[config.mk]
export PLATFORM = ihp-sg13g2
export DESIGN_NAME = i2c_sensor_slave
export DESIGN_NICKNAME = d
export VERILOG_FILES = /design/src/rtl/i2c_sensor_slave_pkg.sv /design/src/rtl/i2c_sensor_slave_sync_fifo.sv /design/src/rtl/i2c_sensor_slave.sv
export SDC_FILE = /design/constraint.sdc
export NUM_CORES = 1
export LEC_CHECK = 0
export ABC_CLOCK_PERIOD_IN_PS = 3000
export BUFFER_PORTS_ARGS = -buffer_cell sg13g2_buf_4
export CORE_ASPECT_RATIO = 0.6
export CORE_UTILIZATION = 45
export CTS_BUF_LIST = sg13g2_buf_16
export CTS_CLUSTER_SIZE = 6
export DETAILED_ROUTE_END_ITERATION = 7
export SYNTH_ARGS = -nofsm -noshare
export SYNTH_HDL_FRONTEND = slang
export SYNTH_SLANG_ARGS = --single-unit
[constraint.sdc]
create_clock -name clk -period 3 [get_ports clk]
set_clock_uncertainty 0.05 [all_clocks]
set_input_delay 0.6 -clock clk [delete_from_list [all_inputs] [get_ports clk]]
set_output_delay 0.6 -clock clk [all_outputs]
set_load 0.1 [all_outputs]
[src/rtl/i2c_sensor_slave_pkg.sv]
// rtl/i2c_sensor_slave_pkg.sv - shared FSM states, register map and STATUS bit positions
package i2c_sensor_slave_pkg;

  typedef enum logic [3:0] {
    ST_IDLE,
    ST_ADDR,
    ST_ADDR_ACK,
    ST_REG,
    ST_REG_ACK,
    ST_WR_DATA,
    ST_WR_ACK,
    ST_RD_DATA,
    ST_RD_ACK
  } state_t;

  localparam logic [7:0] REG_FIFO_DATA  = 8'h00;
  localparam logic [7:0] REG_FIFO_COUNT = 8'h01;
  localparam logic [7:0] REG_THRESHOLD  = 8'h02;
  localparam logic [7:0] REG_STATUS     = 8'h03;
  localparam logic [7:0] REG_WHO_AM_I   = 8'h04;

  localparam int STAT_OVERFLOW_BIT = 7;
  localparam int STAT_EMPTY_BIT    = 6;
  localparam int STAT_FULL_BIT     = 5;

  // FIFO_DATA holds the pointer so a burst keeps draining the FIFO
  function automatic logic [7:0] next_reg_ptr(input logic [7:0] ptr);
    return (ptr == REG_FIFO_DATA) ? ptr : ptr + 8'd1;
  endfunction

endpackage

[src/rtl/i2c_sensor_slave_sync_fifo.sv]
// rtl/i2c_sensor_slave_sync_fifo.sv - show-ahead FIFO with wrap-bit binary pointers
module sync_fifo #(
  parameter int DEPTH = 32,
  parameter int WIDTH = 8
) (
  input  logic                       clk,
  input  logic                       reset,
  input  logic                       push,
  input  logic [WIDTH-1:0]           push_data,
  input  logic                       pop,
  output logic [WIDTH-1:0]           pop_data,
  output logic                       full,
  output logic                       empty,
  output logic [$clog2(DEPTH):0]     count
);

  localparam int AW = $clog2(DEPTH);

  logic [AW:0]      wr_ptr;
  logic [AW:0]      rd_ptr;
  logic [WIDTH-1:0] mem [DEPTH];
  logic             do_push;
  logic             do_pop;

  assign empty    = (wr_ptr == rd_ptr);
  assign full     = (wr_ptr[AW] != rd_ptr[AW]) && (wr_ptr[AW-1:0] == rd_ptr[AW-1:0]);
  assign count    = wr_ptr - rd_ptr;
  assign pop_data = mem[rd_ptr[AW-1:0]];

  // a same-cycle pop frees the slot, so push is accepted even when full
  assign do_pop  = pop && !empty;
  assign do_push = push && (!full || do_pop);

  // pointer update
  always_ff @(posedge clk or negedge reset) begin
    if (!reset) begin
      wr_ptr <= '0;
      rd_ptr <= '0;
    end else begin
      if (do_push) wr_ptr <= wr_ptr + 1'b1;
      if (do_pop)  rd_ptr <= rd_ptr + 1'b1;
    end
  end

  // storage write
  always_ff @(posedge clk) begin
    if (do_push) mem[wr_ptr[AW-1:0]] <= push_data;
  end

endmodule

[src/rtl/i2c_sensor_slave.sv]
// rtl/i2c_sensor_slave.sv - I2C target exposing a sample FIFO through a small register map
module i2c_sensor_slave
  import i2c_sensor_slave_pkg::*;
#(
  parameter logic [6:0] SLAVE_ADDR = 7'h57,
  parameter int         FIFO_DEPTH = 32,
  parameter logic [7:0] WHO_AM_I   = 8'h15
) (
  input  logic       clk,
  input  logic       reset,
  input  logic       scl_in,
  input  logic       sda_in,
  output logic       sda_oe,
  input  logic       push_valid,
  input  logic [7:0] push_data,
  output logic       push_ready,
  output logic [8:0] fifo_count,
  output logic       interupt,
  output logic       busy
);

  localparam int AW = $clog2(FIFO_DEPTH);

  logic scl_s1, scl_s2, scl_h;
  logic sda_s1, sda_s2, sda_h;
  logic scl_rise, scl_fall, start_det, stop_det;

  state_t     state_q, state_d;
  logic       sda_oe_d;
  logic [3:0] bit_cnt;
  logic [7:0] rx_sr, tx_sr;
  logic       rw_q, mack_q;
  logic [7:0] reg_ptr, threshold, reg_rdata, status;
  logic       overflow;
  logic       ld_tx, ld_ptr, wr_reg, addr_hit, addr_miss;

  logic          fifo_full, fifo_empty, fifo_pop;
  logic [7:0]    fifo_head;
  logic [AW:0]   fifo_cnt;

  // two-flop synchroniser plus history flop; idle bus level is high
  always_ff @(posedge clk or negedge reset) begin
    if (!reset) begin
      {scl_s1, scl_s2, scl_h} <= 3'b111;
      {sda_s1, sda_s2, sda_h} <= 3'b111;
    end else begin
      scl_s1 <= scl_in;
      scl_s2 <= scl_s1;
      scl_h  <= scl_s2;
      sda_s1 <= sda_in;
      sda_s2 <= sda_s1;
      sda_h  <= sda_s2;
    end
  end

  assign scl_rise  = scl_s2 && !scl_h;
  assign scl_fall  = !scl_s2 && scl_h;
  assign start_det = scl_s2 && scl_h && sda_h && !sda_s2;
  assign stop_det  = scl_s2 && scl_h && !sda_h && sda_s2;

  sync_fifo #(.DEPTH(FIFO_DEPTH), .WIDTH(8)) u_fifo (
    .clk       (clk),
    .reset     (reset),
    .push      (push_valid),
    .push_data (push_data),
    .pop       (fifo_pop),
    .pop_data  (fifo_head),
    .full      (fifo_full),
    .empty     (fifo_empty),
    .count     (fifo_cnt)
  );

  assign fifo_count = 9'(fifo_cnt);
  assign push_ready = !fifo_full;
  assign interupt   = (threshold != 8'd0) && (fifo_count >= {1'b0, threshold});
  assign fifo_pop   = ld_tx && (reg_ptr == REG_FIFO_DATA) && !fifo_empty;

  // register read mux and STATUS assembly
  always_comb begin
    status                    = 8'h00;
    status[STAT_OVERFLOW_BIT] = overflow;
    status[STAT_EMPTY_BIT]    = fifo_empty;
    status[STAT_FULL_BIT]     = fifo_full;
    case (reg_ptr)
      REG_FIFO_DATA:  reg_rdata = fifo_empty ? 8'h00 : fifo_head;
      REG_FIFO_COUNT: reg_rdata = (fifo_count > 9'd255) ? 8'hFF : fifo_count[7:0];
      REG_THRESHOLD:  reg_rdata = threshold;
      REG_STATUS:     reg_rdata = status;
      REG_WHO_AM_I:   reg_rdata = WHO_AM_I;
      default:        reg_rdata = 8'h00;
    endcase
  end

  // bus FSM next state; SDA only moves on the cycle after a synced SCL fall
  always_comb begin
    state_d   = state_q;
    sda_oe_d  = sda_oe;
    ld_tx     = 1'b0;
    ld_ptr    = 1'b0;
    wr_reg    = 1'b0;
    addr_hit  = 1'b0;
    addr_miss = 1'b0;
    if (stop_det) begin
      state_d  = ST_IDLE;
      sda_oe_d = 1'b0;
    end else if (start_det) begin
      state_d  = ST_ADDR;
      sda_oe_d = 1'b0;
    end else if (scl_fall) begin
      case (state_q)
        ST_ADDR: begin
          if (bit_cnt == 4'd8) begin
            if (rx_sr[7:1] == SLAVE_ADDR) begin
              state_d  = ST_ADDR_ACK;
              sda_oe_d = 1'b1;
              addr_hit = 1'b1;
            end else begin
              state_d   = ST_IDLE;
              addr_miss = 1'b1;
            end
          end
        end
        ST_ADDR_ACK: begin
          if (rw_q) begin
            state_d  = ST_RD_DATA;
            ld_tx    = 1'b1;
            sda_oe_d = ~reg_rdata[7];
          end else begin
            state_d  = ST_REG;
            sda_oe_d = 1'b0;
          end
        end
        ST_REG: begin
          if (bit_cnt == 4'd8) begin
            state_d  = ST_REG_ACK;
            sda_oe_d = 1'b1;
            ld_ptr   = 1'b1;
          end
        end
        ST_REG_ACK, ST_WR_ACK: begin
          state_d  = ST_WR_DATA;
          sda_oe_d = 1'b0;
        end
        ST_WR_DATA: begin
          if (bit_cnt == 4'd8) begin
            state_d  = ST_WR_ACK;
            sda_oe_d = 1'b1;
            wr_reg   = 1'b1;
          end
        end
        ST_RD_DATA: begin
          if (bit_cnt == 4'd8) begin
            state_d  = ST_RD_ACK;
            sda_oe_d = 1'b0;
          end else begin
            sda_oe_d = ~tx_sr[6];
          end
        end
        ST_RD_ACK: begin
          if (!mack_q) begin
            state_d  = ST_RD_DATA;
            ld_tx    = 1'b1;
            sda_oe_d = ~reg_rdata[7];
          end else begin
            state_d  = ST_IDLE;
            sda_oe_d = 1'b0;
          end
        end
        default: ;
      endcase
    end
  end

  // FSM state and SDA driver registers
  always_ff @(posedge clk or negedge reset) begin
    if (!reset) begin
      state_q <= ST_IDLE;
      sda_oe  <= 1'b0;
    end else begin
      state_q <= state_d;
      sda_oe  <= sda_oe_d;
    end
  end

  // bit counter, shifters and sampled control bits
  always_ff @(posedge clk or negedge reset) begin
    if (!reset) begin
      bit_cnt <= 4'd0;
      rx_sr   <= 8'h00;
      tx_sr   <= 8'h00;
      rw_q    <= 1'b0;
      mack_q  <= 1'b1;
    end else begin
      if (start_det || (state_d != state_q))
        bit_cnt <= 4'd0;
      else if (scl_rise && (state_q inside {ST_ADDR, ST_REG, ST_WR_DATA, ST_RD_DATA}))
        bit_cnt <= bit_cnt + 4'd1;
      if (scl_rise && (state_q inside {ST_ADDR, ST_REG, ST_WR_DATA}))
        rx_sr <= {rx_sr[6:0], sda_s2};
      if (scl_rise && (state_q == ST_RD_ACK))
        mack_q <= sda_s2;
      if (addr_hit)
        rw_q <= rx_sr[0];
      if (ld_tx)
        tx_sr <= reg_rdata;
      else if (scl_fall && (state_q == ST_RD_DATA) && (bit_cnt != 4'd8))
        tx_sr <= {tx_sr[6:0], 1'b0};
    end
  end

  // register file, pointer, overflow flag and busy
  always_ff @(posedge clk or negedge reset) begin
    if (!reset) begin
      reg_ptr   <= 8'h00;
      threshold <= 8'h00;
      overflow  <= 1'b0;
      busy      <= 1'b0;
    end else begin
      if (ld_ptr)
        reg_ptr <= rx_sr;
      else if (ld_tx || wr_reg)
        reg_ptr <= next_reg_ptr(reg_ptr);
      if (wr_reg && (reg_ptr == REG_THRESHOLD))
        threshold <= rx_sr;
      // a drop in the same cycle as the STATUS read keeps the flag set
      if (push_valid && fifo_full && !fifo_pop)
        overflow <= 1'b1;
      else if (ld_tx && (reg_ptr == REG_STATUS))
        overflow <= 1'b0;
      if (stop_det || addr_miss)
        busy <= 1'b0;
      else if (addr_hit)
        busy <= 1'b1;
    end
  end

endmodule

# == Yosys cells after proc, flatten, opt, wreduce, memory -nomap -nowiden ==
# Memories as Yosys holds them, arrays and structs flattened.
# Cells that the tools add are included.
# Widths: inputs -> output; s select.
# word_totals
out_inout_bits,13
elab_cells,164
ramBits,256
inputBits,13
n_memories,1
reg_bits,62
# memory_table
name,words,width,read_ports,rd_ports_with_merged_regs,wr,line,source
u_fifo.mem,32,8,1,0,1,i2c_sensor_slave_sync_fifo.sv:21,logic [WIDTH-1:0] mem [DEPTH];
# classes
reduce_logical,48
bitwise_logic,2
add_sub_neg,5
order_cmp,2
n_mux,64
n_eq_ne,23
# op_table
op,n
$mux 1,41
$mux 8,5
$pmux 8 s5,1
$mux 4,9
$pmux 4 s7,1
$logic_and 1x1->1,22
$eq 4x3->1 const B,4
$eq 8x2->1 const B,2
$reduce_bool 8->1,2
$mux 7,2
$add 6x1->6 const B,2
$ne 4x4->1 const B,3
$reduce_bool 2->1,5
$add 8x1->8 const B,1
$eq 4x2->1 const B,2
$eq 4x4->1 const B,2
$eq 8x1->1 const B,1
$eq 8x3->1 const B,1
$ge 6x8->1,1
$gt 6x8->1 const B,1
$logic_not 8->1,1
$eq 7x7->1 const B,1
$logic_not 1->1,7
$eq 6x6->1,1
other kinds (19),26

# == Longest topological paths before layout ==
# Gate-level depths: netlist of run 1.
# depth
word_depth,12
ltp_mapped,11
ltp_nobuf,8

# == Hierarchy ==
# A second synthesis of run 1 with hierarchy kept.
# unflattened
hier_cells,1216
area_unflattened_um2,29372.9
# by_module_without_submodules
module,cells_per_inst,instances,area_per_inst_um2,seq_area_each_um2
sync_fifo,864,1,23828.5,13129.0
i2c_sensor_slave,352,1,5544.4,2449.4

# == Least setup slack after synthesis of run 1 ==
# Ideal clock, no wire load.
# synth_timing
path_kind,register to output
from,reg u_fifo.rd_ptr[0]
to,out interupt
required_time_ns,2.350
path_stages_with_launch,10
setup_slack_ns,-0.799
path_buffers,2
t_arrival_ns,3.149
path_cell_list,dfrbpq_1 > buf_2 > nor2b_1 > a221oi_1 > buf_2 > o21ai_1 > a21oi_1 > nor3_1 > nor4_1 > nor3_1
# synth_via
elab_chain_len,3
# synth_rtl
item,line,source
start: declaration,i2c_sensor_slave_sync_fifo.sv:20,logic [AW:0] rd_ptr;
start signal: assignment,i2c_sensor_slave_sync_fifo.sv:41,if (do_pop) rd_ptr <= rd_ptr + 1'b1;
$sub 6x6->6,i2c_sensor_slave_sync_fifo.sv:27,assign count = wr_ptr - rd_ptr;
via fifo_count[5],i2c_sensor_slave.sv:17,"output logic [8:0] fifo_count,"
$ge 6x8->1,i2c_sensor_slave.sv:75,"assign interupt = (threshold != 8'd0) && (fifo_count >= {1'b0, threshold});"
$logic_and 1x1->1,i2c_sensor_slave.sv:75,
end: declaration,i2c_sensor_slave.sv:18,"output logic interupt,"
# The timed path passes the listed nets, and every way through them passes these cells.

# == Worst setup path in the final report of run 1 ==
# layout_timing
from,reg u_fifo.rd_ptr[0]
to,out interupt
# layout_via
elab_chain_len,3
# layout_rtl
item,line
$sub 6x6->6,i2c_sensor_slave_sync_fifo.sv:27
$ge 6x8->1,i2c_sensor_slave.sv:75
$logic_and 1x1->1,i2c_sensor_slave.sv:75
# Every way passes these cells.

==> implementation parameters, run 1 <==
Parameter                              Value

Setup path
  RR Startpoint ... u_fifo.rd_ptr[1]
  Highest fanout seen on the critical path ... 8
  CP arrival ... 2.14 ns
  Top delay family on crit path ... simple AND/OR/NAND/NOR gates
  Depth of the most critical reg-to-reg path ... 10
  Data required time of the worst path ... 2.35 ns
  Crit path top cell by count ... sg13g2_a221oi_1
  Cells traversed along the worst timing path ... buf_1, nor2b_1, a221oi_1, buf_1, nor4_1, a221oi_1, a221oi_1, nor4_1, nor3_2, buf_4
  Critical path endpoint category ... output pin
  Nature of the critical path startpoint ... register
  Slowest cell on crit path ... sg13g2_nor2b_1
  WP buf/inv ... 3
  Critical Path Max Stage Delay ... 0.25 ns
  Reg-to-reg critical path endpoint ... sda_oe
  Setup slack on the worst flop-to-flop path ... 0.62 ns
  Path type of the worst setup path ... reg2out

Logic synthesis
  Cell area after synthesis ... 0.0289 sq mm
  Number of flip-flops and latches in the synthesized netlist ... 318
  Sequential cell area fraction in the yosys report ... 53.9%
  Most common library cells after synthesis ... 318 x sg13g2_dfrbpq_1, 286 x sg13g2_mux2_1, 86 x sg13g2_buf_1
  Netlist cell types ... 36
  Most common cell in the synthesized netlist ... sg13g2_dfrbpq_1
  Number of cells produced by synthesis ... 1195
  Fraction of synthesized cell area taken by the top area cell type ... 53.9%
  Number of warnings printed during yosys synthesis ... 1
  Cell type with the highest aggregate area in the netlist ... sg13g2_dfrbpq_1
  Synthesized area divided by synthesized cell count ... 24.2 sq um
  Synth top area cells ... sg13g2_dfrbpq_1 54%, sg13g2_mux2_1 18%, sg13g2_mux4_1 11%
  Top flip-flop cell by instance count after synthesis ... sg13g2_dfrbpq_1

Finish
  Number of antenna diodes ... 0
  Area growth from synthesis to final layout ... 16.4%
  Final layout net count ... 1551
  Share of post-route cells with drive strength above 1 ... 7.02%
  Cell area after layout ... 0.0336 sq mm

Place
  Final HPWL from detailed placement ... 40600 um
  Dpl cell area ... 0.0307 sq mm
  Worst slack at placement ... 0.530 ns
  Global placement routability congestion ... 0.456
  Port buffer count ... 22

Floorplanning
  Horizontal extent of the die ... 362 um
  Full die area ... 0.0838 sq mm
  TAP cells ... 0
  Die height ... 231 um
  Initial Utilization ... 45.9%
  Row cnt ... 51
  Number of top-level pins ... 26
  Area of the core ... 0.0629 sq mm

Route
  Metal3 wire len ... 30100 um
  Metal4 WL ... 397 um
  Total DRC errors in the routed layout ... 0
  Number of iterations in the first detailed-routing pass ... 4
  Total number of vias ... 9621
  Average vias per placed instance ... 6.25
  Starting DRT DRC Count ... 343
  Routed wirelength normalized by instance count ... 35.0 um
  Count of nets left with antenna violations after detail routing ... 0
  Total detailed-routing wirelength ... 53800 um
  Wire length the detailed router placed on Metal2 ... 23300 um

Clock tree
  Number of H-tree levels ... 3
  CTS buffer count ... 62
  CTS tree ... done
  Clock-pin transition on the worst setup and hold timing paths ... 0.03 ns
  Sinks on the clock net ... 318
  Number of buffers between clock root and the deepest sink ... 3
  Clock network latency to the later pin of the worst-skew pair ... 0.28 ns
  Clock root buffer master ... sg13g2_buf_16
  Hold bufs inserted after CTS ... 0

STA
  Final min period ... 2.79 ns
  Setup repair after global routing missed its margin ... no
  Max Slew Vio Count ... 0
  Number of failing hold endpoints at the final stage ... 0
  Slew margin rel. ... 78.8%
  Total negative slack ... 0 ns
  Top achievable clock speed ... 359 MHz
  Period Utilization, post-route ... 92.9%
  Slew of the pin with the lowest slew margin ... 0.532 ns
  Max-fanout violation count ... 0
  Final-report setup violation count ... 0
  Tightest hold margin ... 0.142 ns
  Worst Setup Slack, final ... 0.213 ns

Hold path
  Start point of the worst hold path ... scl_s1
  Worst hold endpoint ... scl_s2
  Worst hold path class ... reg2reg
  Instance count along the most critical hold path ... 0

Global routing
  Wire length of the first global-routing pass ... 80900 um
  Total routing usage reported by global routing ... 8.36%
  Total congestion overflow after global routing ... 0
  Number of antenna violations at the first check in global routing ... 0
  Vias in the first global route ... 10900
  Pin count of the biggest net entering global routing ... 9

Power and ir drop
  Total chip power ... 15.5 mW
  Total power divided by cell area ... 460 mW/mm^2
  Leakage power total ... 2070 nW
  Worst supply voltage drop on vdd ... 3.99 mV

Job
  Count of max-cap constraint violations ... 0

Status
  Run status ... finished, final reports clean
## logic make-up after synthesis
| kind of cell | count (synthesis) | share of synthesized area (%) |
|---|---|---|
| muxes | 366 | 28.5 |
| DFF | 318 | 53.9 |
| and+or+nand+nor | 237 | 7.61 |
| buffers and inverters | 150 | 5.10 |
| AOI/OAI and AO/OA | 85 | 2.96 |
| xor gates and xnor gates | 37 | 1.86 |
| other | 2 | 0.0502 |
## metal layers
metal | track usage (%) | part of all wire [%] | vias up
Metal1 | - | - | 5073
Metal2 | 15.8 | 43 | 4453
Metal3 | 17.3 | 56 | 93
Metal4 | 0 | 0.74 | 2
Metal5 | 0 | 0.0074 | -
## worst reg2reg max path, delay by kind of cell (launching register included)
family / cells / stage delay (ns)
compound gates: 1 / 0.05
mux: 3 / 0.64
flops: 1 / 0.20
buf+inv: 4 / 1.13
simple gates: 2 / 0.17
## cells in the final DEF, fill, tap and decap left out
cell type        count
sg13g2_dfrbpq_1    318
sg13g2_mux2_1      286
sg13g2_tiehi       256
sg13g2_buf_1       127
sg13g2_mux4_1       80
sg13g2_buf_16       65
sg13g2_nor2_1       48
sg13g2_nand2_1      37
sg13g2_a21oi_1      35
sg13g2_o21ai_1      29
sg13g2_nand3_1      26
sg13g2_xnor2_1      23
sg13g2_nand4_1      23
sg13g2_buf_4        22
sg13g2_nor2b_1      21
sg13g2_inv_1        19
sg13g2_nor3_1       16
sg13g2_xor2_1       14
sg13g2_nand2b_1     12
sg13g2_nor3_2       12
sg13g2_or2_1        11
sg13g2_a221oi_1      9
sg13g2_nor4_1        9
sg13g2_a22oi_1       7
sg13g2_and2_1        6
sg13g2_and3_1        5
sg13g2_nand3b_1      4
sg13g2_buf_2         4
sg13g2_a21o_1        3
sg13g2_tielo         3
sg13g2_or3_1         2
sg13g2_a21oi_2       2
sg13g2_and4_1        2
sg13g2_nor4_2        1
sg13g2_or3_2         1
sg13g2_and3_2        1
## worst max path at each step
stage,startpoint,end,cells after the start
floorplan,u_fifo.rd_ptr[0],interupt,9
global placement,u_fifo.rd_ptr[0],interupt,9
detailed placement,u_fifo.rd_ptr[0],interupt,9
CTS,u_fifo.rd_ptr[0],interupt,9
global route,u_fifo.rd_ptr[0],interupt,9
finish,u_fifo.rd_ptr[0],interupt,10
## through the flow
step	std cells	util [%]
detailed placement	1473	48.7
floorplan	1452	-
CTS	1538	53.4
global placement	1473	48.7
finish	1539	53.4
global route	1539	53.4
## flip-flops by register name, summed over array words and instances (netlist names)
| name | flops |
|---|---|
| bit_cnt | 4 |
| busy | 1 |
| mack_q | 1 |
| overflow | 1 |
| reg_ptr | 8 |
| rw_q | 1 |
| rx_sr | 8 |
| scl_h | 1 |
| scl_s1 | 1 |
| scl_s2 | 1 |
| sda_h | 1 |
| sda_oe | 1 |
| sda_s1 | 1 |
| sda_s2 | 1 |
| state_q | 4 |
| threshold | 8 |
| tx_sr | 7 |
| u_fifo.mem | 256 |
| u_fifo.rd_ptr | 6 |
| u_fifo.wr_ptr | 6 |
## layout make-up
cell class | count | area, sq um
flip-flops and latches | 318 | 15600
fillers | 3205 | 29300
tie cells | 259 | 1880
multi-input cells | 725 | 11800
repair buffers | 153 | 1280
inverters | 19 | 103
clock buffers | 65 | 2950
## repair_timing
action,CTS,global route
resized for setup,0,0
endpoints found under the hold margin,0,0
setup buffers,0,1
endpoints found under the setup margin,0,1
## power breakdown
group / internal [mW] / switching [mW] / total, mW
clock: 3.14 / 1.41 / 4.55
combinational: 1.36 / 1.11 / 2.47
sequential: 7.88 / 0.580 / 8.46
No activity file was read; power rests on OpenSTA's default activity.
==> run 2: changes to the inputs <==
--- a/config.mk
+++ b/config.mk
@@ -7,7 +7,6 @@
 export LEC_CHECK = 0
 export ABC_CLOCK_PERIOD_IN_PS = 3000
 export BUFFER_PORTS_ARGS = -buffer_cell sg13g2_buf_4
-export CORE_ASPECT_RATIO = 0.6
 export CORE_UTILIZATION = 45
 export CTS_BUF_LIST = sg13g2_buf_16
 export CTS_CLUSTER_SIZE = 6
==> run 2 against run 1 <==
Compared with the run above:
- maximum frequency grew 5.2%
- die area down 0.70%
- critical path depth is 2 lower
- global-route usage decreased by 0.57 points
- count of clock-buffer cells in the layout unchanged
- highest routed layer is now Metal4
- routed wire length down 7.9%
- largest cell class unchanged
- combinational power is 4% lower
- design area decreased by 0.45%
- power down 0.86%
- sequential power hardly changed
- clock power about the same
==> implementation parameters, run 2 (same netlist as run 1, synthesis figures left out) <==
Parameter                              Value

Clock tree
  CTS tree ... done (unchanged)
  Clock-pin transition on the worst setup and hold timing paths ... 0.02 ns (was 0.03 ns)
  Clock network latency to the later pin of the worst-skew pair ... 0.28 ns (about the same)
  Sinks on the clock net ... 318 (unchanged)
  Post-cts gate resize count ... 0 (unchanged)
  Number of H-tree levels ... 3 (unchanged)
  Hold bufs inserted after CTS ... 0 (unchanged)
  CTS buffer count ... 62 (unchanged)
  Number of buffers between clock root and the deepest sink ... 3 (unchanged)
  Clock root buffer master ... sg13g2_buf_16 (unchanged)
  Post-CTS Repair Setup Buffers ... 0 (unchanged)

Power and ir drop
  Total power divided by cell area ... 458 mW/mm^2 (was 460 mW/mm^2)
  Leakage power total ... 2090 nW (was 2070 nW)
  Worst supply voltage drop on vdd ... 7.24 mV (was 3.99 mV)

Global routing
  Vias in the first global route ... 10500 (was 10900)
  Wire length of the first global-routing pass ... 76000 um (was 80900 um)
  Pin count of the biggest net entering global routing ... 9 (unchanged)
  Number of antenna violations at the first check in global routing ... 0 (unchanged)
  Total routing usage reported by global routing ... 7.79% (was 8.36%)
  Total congestion overflow after global routing ... 0 (unchanged)

Route
  Starting DRT DRC Count ... 519 (was 343)
  Metal3 wire len ... 22900 um (was 30100 um)
  Metal4 WL ... 851 um (was 397 um)
  Average vias per placed instance ... 6.42 (was 6.25)
  Wire length the detailed router placed on Metal2 ... 25800 um (was 23300 um)
  Total DRC errors in the routed layout ... 0 (unchanged)
  Total number of vias ... 9745 (was 9621)
  Routed wirelength normalized by instance count ... 32.6 um (was 35.0 um)
  Uppermost metal layer occupied by signal nets ... Metal4 (was Metal5)
  Total detailed-routing wirelength ... 49600 um (was 53800 um)
  Count of nets left with antenna violations after detail routing ... 0 (unchanged)
  Number of iterations in the first detailed-routing pass ... 4 (unchanged)

STA
  Total negative slack ... 0 ns (unchanged)
  Max-fanout violation count ... 0 (unchanged)
  Setup repair after global routing missed its margin ... no (unchanged)
  Final-report setup violation count ... 0 (unchanged)
  Period Utilization, post-route ... 88.3% (was 92.9%)
  Slew of the pin with the lowest slew margin ... 1.19 ns (was 0.532 ns)
  Number of failing hold endpoints at the final stage ... 0 (unchanged)
  Top achievable clock speed ... 377 MHz (was 359 MHz)
  Slew margin rel. ... 52.5% (was 78.8%)
  Max Slew Vio Count ... 0 (unchanged)
  Final min period ... 2.65 ns (was 2.79 ns)

Finish
  Number of antenna diodes ... 0 (unchanged)
  Storage element area ... 0.0156 sq mm (unchanged)
  Flip-flop count of the largest register, all copies and words added ... 256 (unchanged)
  Filler cell count in the final layout ... 3226 (was 3205)
  Multi-input gate area ... 0.0118 sq mm (unchanged)
  Cell area after layout ... 0.0335 sq mm (was 0.0336 sq mm)
  Final layout net count ... 1531 (was 1551)
  Most used cells in the layout excluding fill and tap cells ... 318 x sg13g2_dfrbpq_1, 286 x sg13g2_mux2_1, 256 x sg13g2_tiehi (unchanged)
  Share of post-route cells with drive strength above 1 ... 6.91% (was 7.02%)
  Most common library cell in the layout ignoring fill and taps ... sg13g2_dfrbpq_1 (unchanged)
  Area growth from synthesis to final layout ... 15.9% (was 16.4%)

Setup path
  Slowest cell on crit path ... sg13g2_a21o_1 (was sg13g2_nor2b_1)
  Path type of the worst setup path ... reg2out (unchanged)
  Critical path endpoint category ... output pin (unchanged)
  CP arrival ... 2.00 ns (was 2.14 ns)
  Data required time of the worst path ... 2.35 ns (about the same)
  Cells traversed along the worst timing path ... nor2b_1, a21o_1, mux2_1, a221oi_1, a21oi_1, nor4_1, nor3_2, buf_4 (was buf_1, nor2b_1, a221oi_1, buf_1, nor4_1, a221oi_1, a221oi_1, nor4_1, nor3_2, buf_4)
  Critical Path Max Stage Delay ... 0.26 ns (was 0.25 ns)
  Nature of the critical path startpoint ... register (unchanged)
  WP buf/inv ... 1 (was 3)
  Top delay family on crit path ... compound AO/OA/AOI/OAI gates (was simple AND/OR/NAND/NOR gates)
  Highest fanout seen on the critical path ... 7 (was 8)

Hold path
  Worst hold path class ... reg2reg (unchanged)

Place
  Port buffer count ... 22 (unchanged)
  Dpl cell area ... 0.0305 sq mm (was 0.0307 sq mm)
  Global placement routability congestion ... 0.457 (was 0.456)
  Final HPWL from detailed placement ... 36400 um (was 40600 um)

Floorplanning
  Full die area ... 0.0832 sq mm (was 0.0838 sq mm)
  TAP cells ... 0 (unchanged)
  Area of the core ... 0.0631 sq mm (was 0.0629 sq mm)
  Number of top-level pins ... 26 (unchanged)
  Row cnt ... 66 (was 51)
  Die height ... 288 um (was 231 um)
  Horizontal extent of the die ... 288 um (was 362 um)
  Initial Utilization ... 45.8% (was 45.9%)

Status
  Run status ... finished, final reports clean (unchanged)

Job
  Count of max-cap constraint violations ... 0 (unchanged)
[run 2: cell count changes in the layout (fill, tap and decap cells not counted)]
cell          delta
sg13g2_buf_2     -3
sg13g2_buf_1    -17
[run 2: final timing paths]
path	slack (ns)	endpoint	cells past startpoint	start
worst max-delay path	0.35	interupt	8	u_fifo.rd_ptr[0]
worst min-delay path	0.15	sda_s2	0	sda_s1
worst max register to register	0.45	tx_sr[0]	9	u_fifo.rd_ptr[0]
worst min register to register	0.15	sda_s2	0	sda_s1
max in group asynchronous	1.74	u_fifo.rd_ptr[1]	4	reset
min in group asynchronous	0.47	rw_q	1	reset
[run 2: per-layer routing]
| metal | vias to the layer above | track usage (%) |
|---|---|---|
| Metal1 | 5041 | - |
| Metal2 | 4565 | 18.9 |
| Metal3 | 139 | 12.9 |
| Metal4 | 0 | 0.00512 |
| Metal5 | - | 0 |
[run 2: power breakdown]
| group | switching [mW] | total (mW) | internal (mW) |
|---|---|---|---|
| combinational | 1.02 | 2.38 | 1.36 |
| sequential | 0.559 | 8.44 | 7.88 |
| clock | 1.38 | 4.53 | 3.14 |
[run 2: area by class of cell]
cell class	instances	share of cell area, %
multi-input cells	725	35.4
flip-flops and latches	318	46.5
inverters	19	0.309
repair buffers	133	3.37
tie cells	259	5.61
clock buffers	65	8.81
[run 2: worst register-to-register path: stages (launching register included)]
cell	delay, ns
sg13g2_dfrbpq_1	0.24
sg13g2_buf_1	0.33
sg13g2_buf_1	0.41
sg13g2_buf_1	0.44
sg13g2_mux4_1	0.33
sg13g2_mux4_1	0.23
sg13g2_mux2_1	0.15
sg13g2_a22oi_1	0.09
sg13g2_o21ai_1	0.07
sg13g2_nor2b_1	0.08
[run 2: per-stage QoR]
step,setup slack (ns),instances,total power [mW],hold slack (ns),utilization (%)
4_1_cts,0.187,1515,15.4,0.149,53.0
6_report,0.350,1519,15.3,0.147,53.1
2_1_floorplan,0.150,1452,10.2,0.134,-
3_5_place_dp,0.419,1450,10.9,0.136,48.3
5_1_grt,0.126,1519,15.9,0.153,53.1
3_3_place_gp,0.487,1450,10.8,0.140,48.3
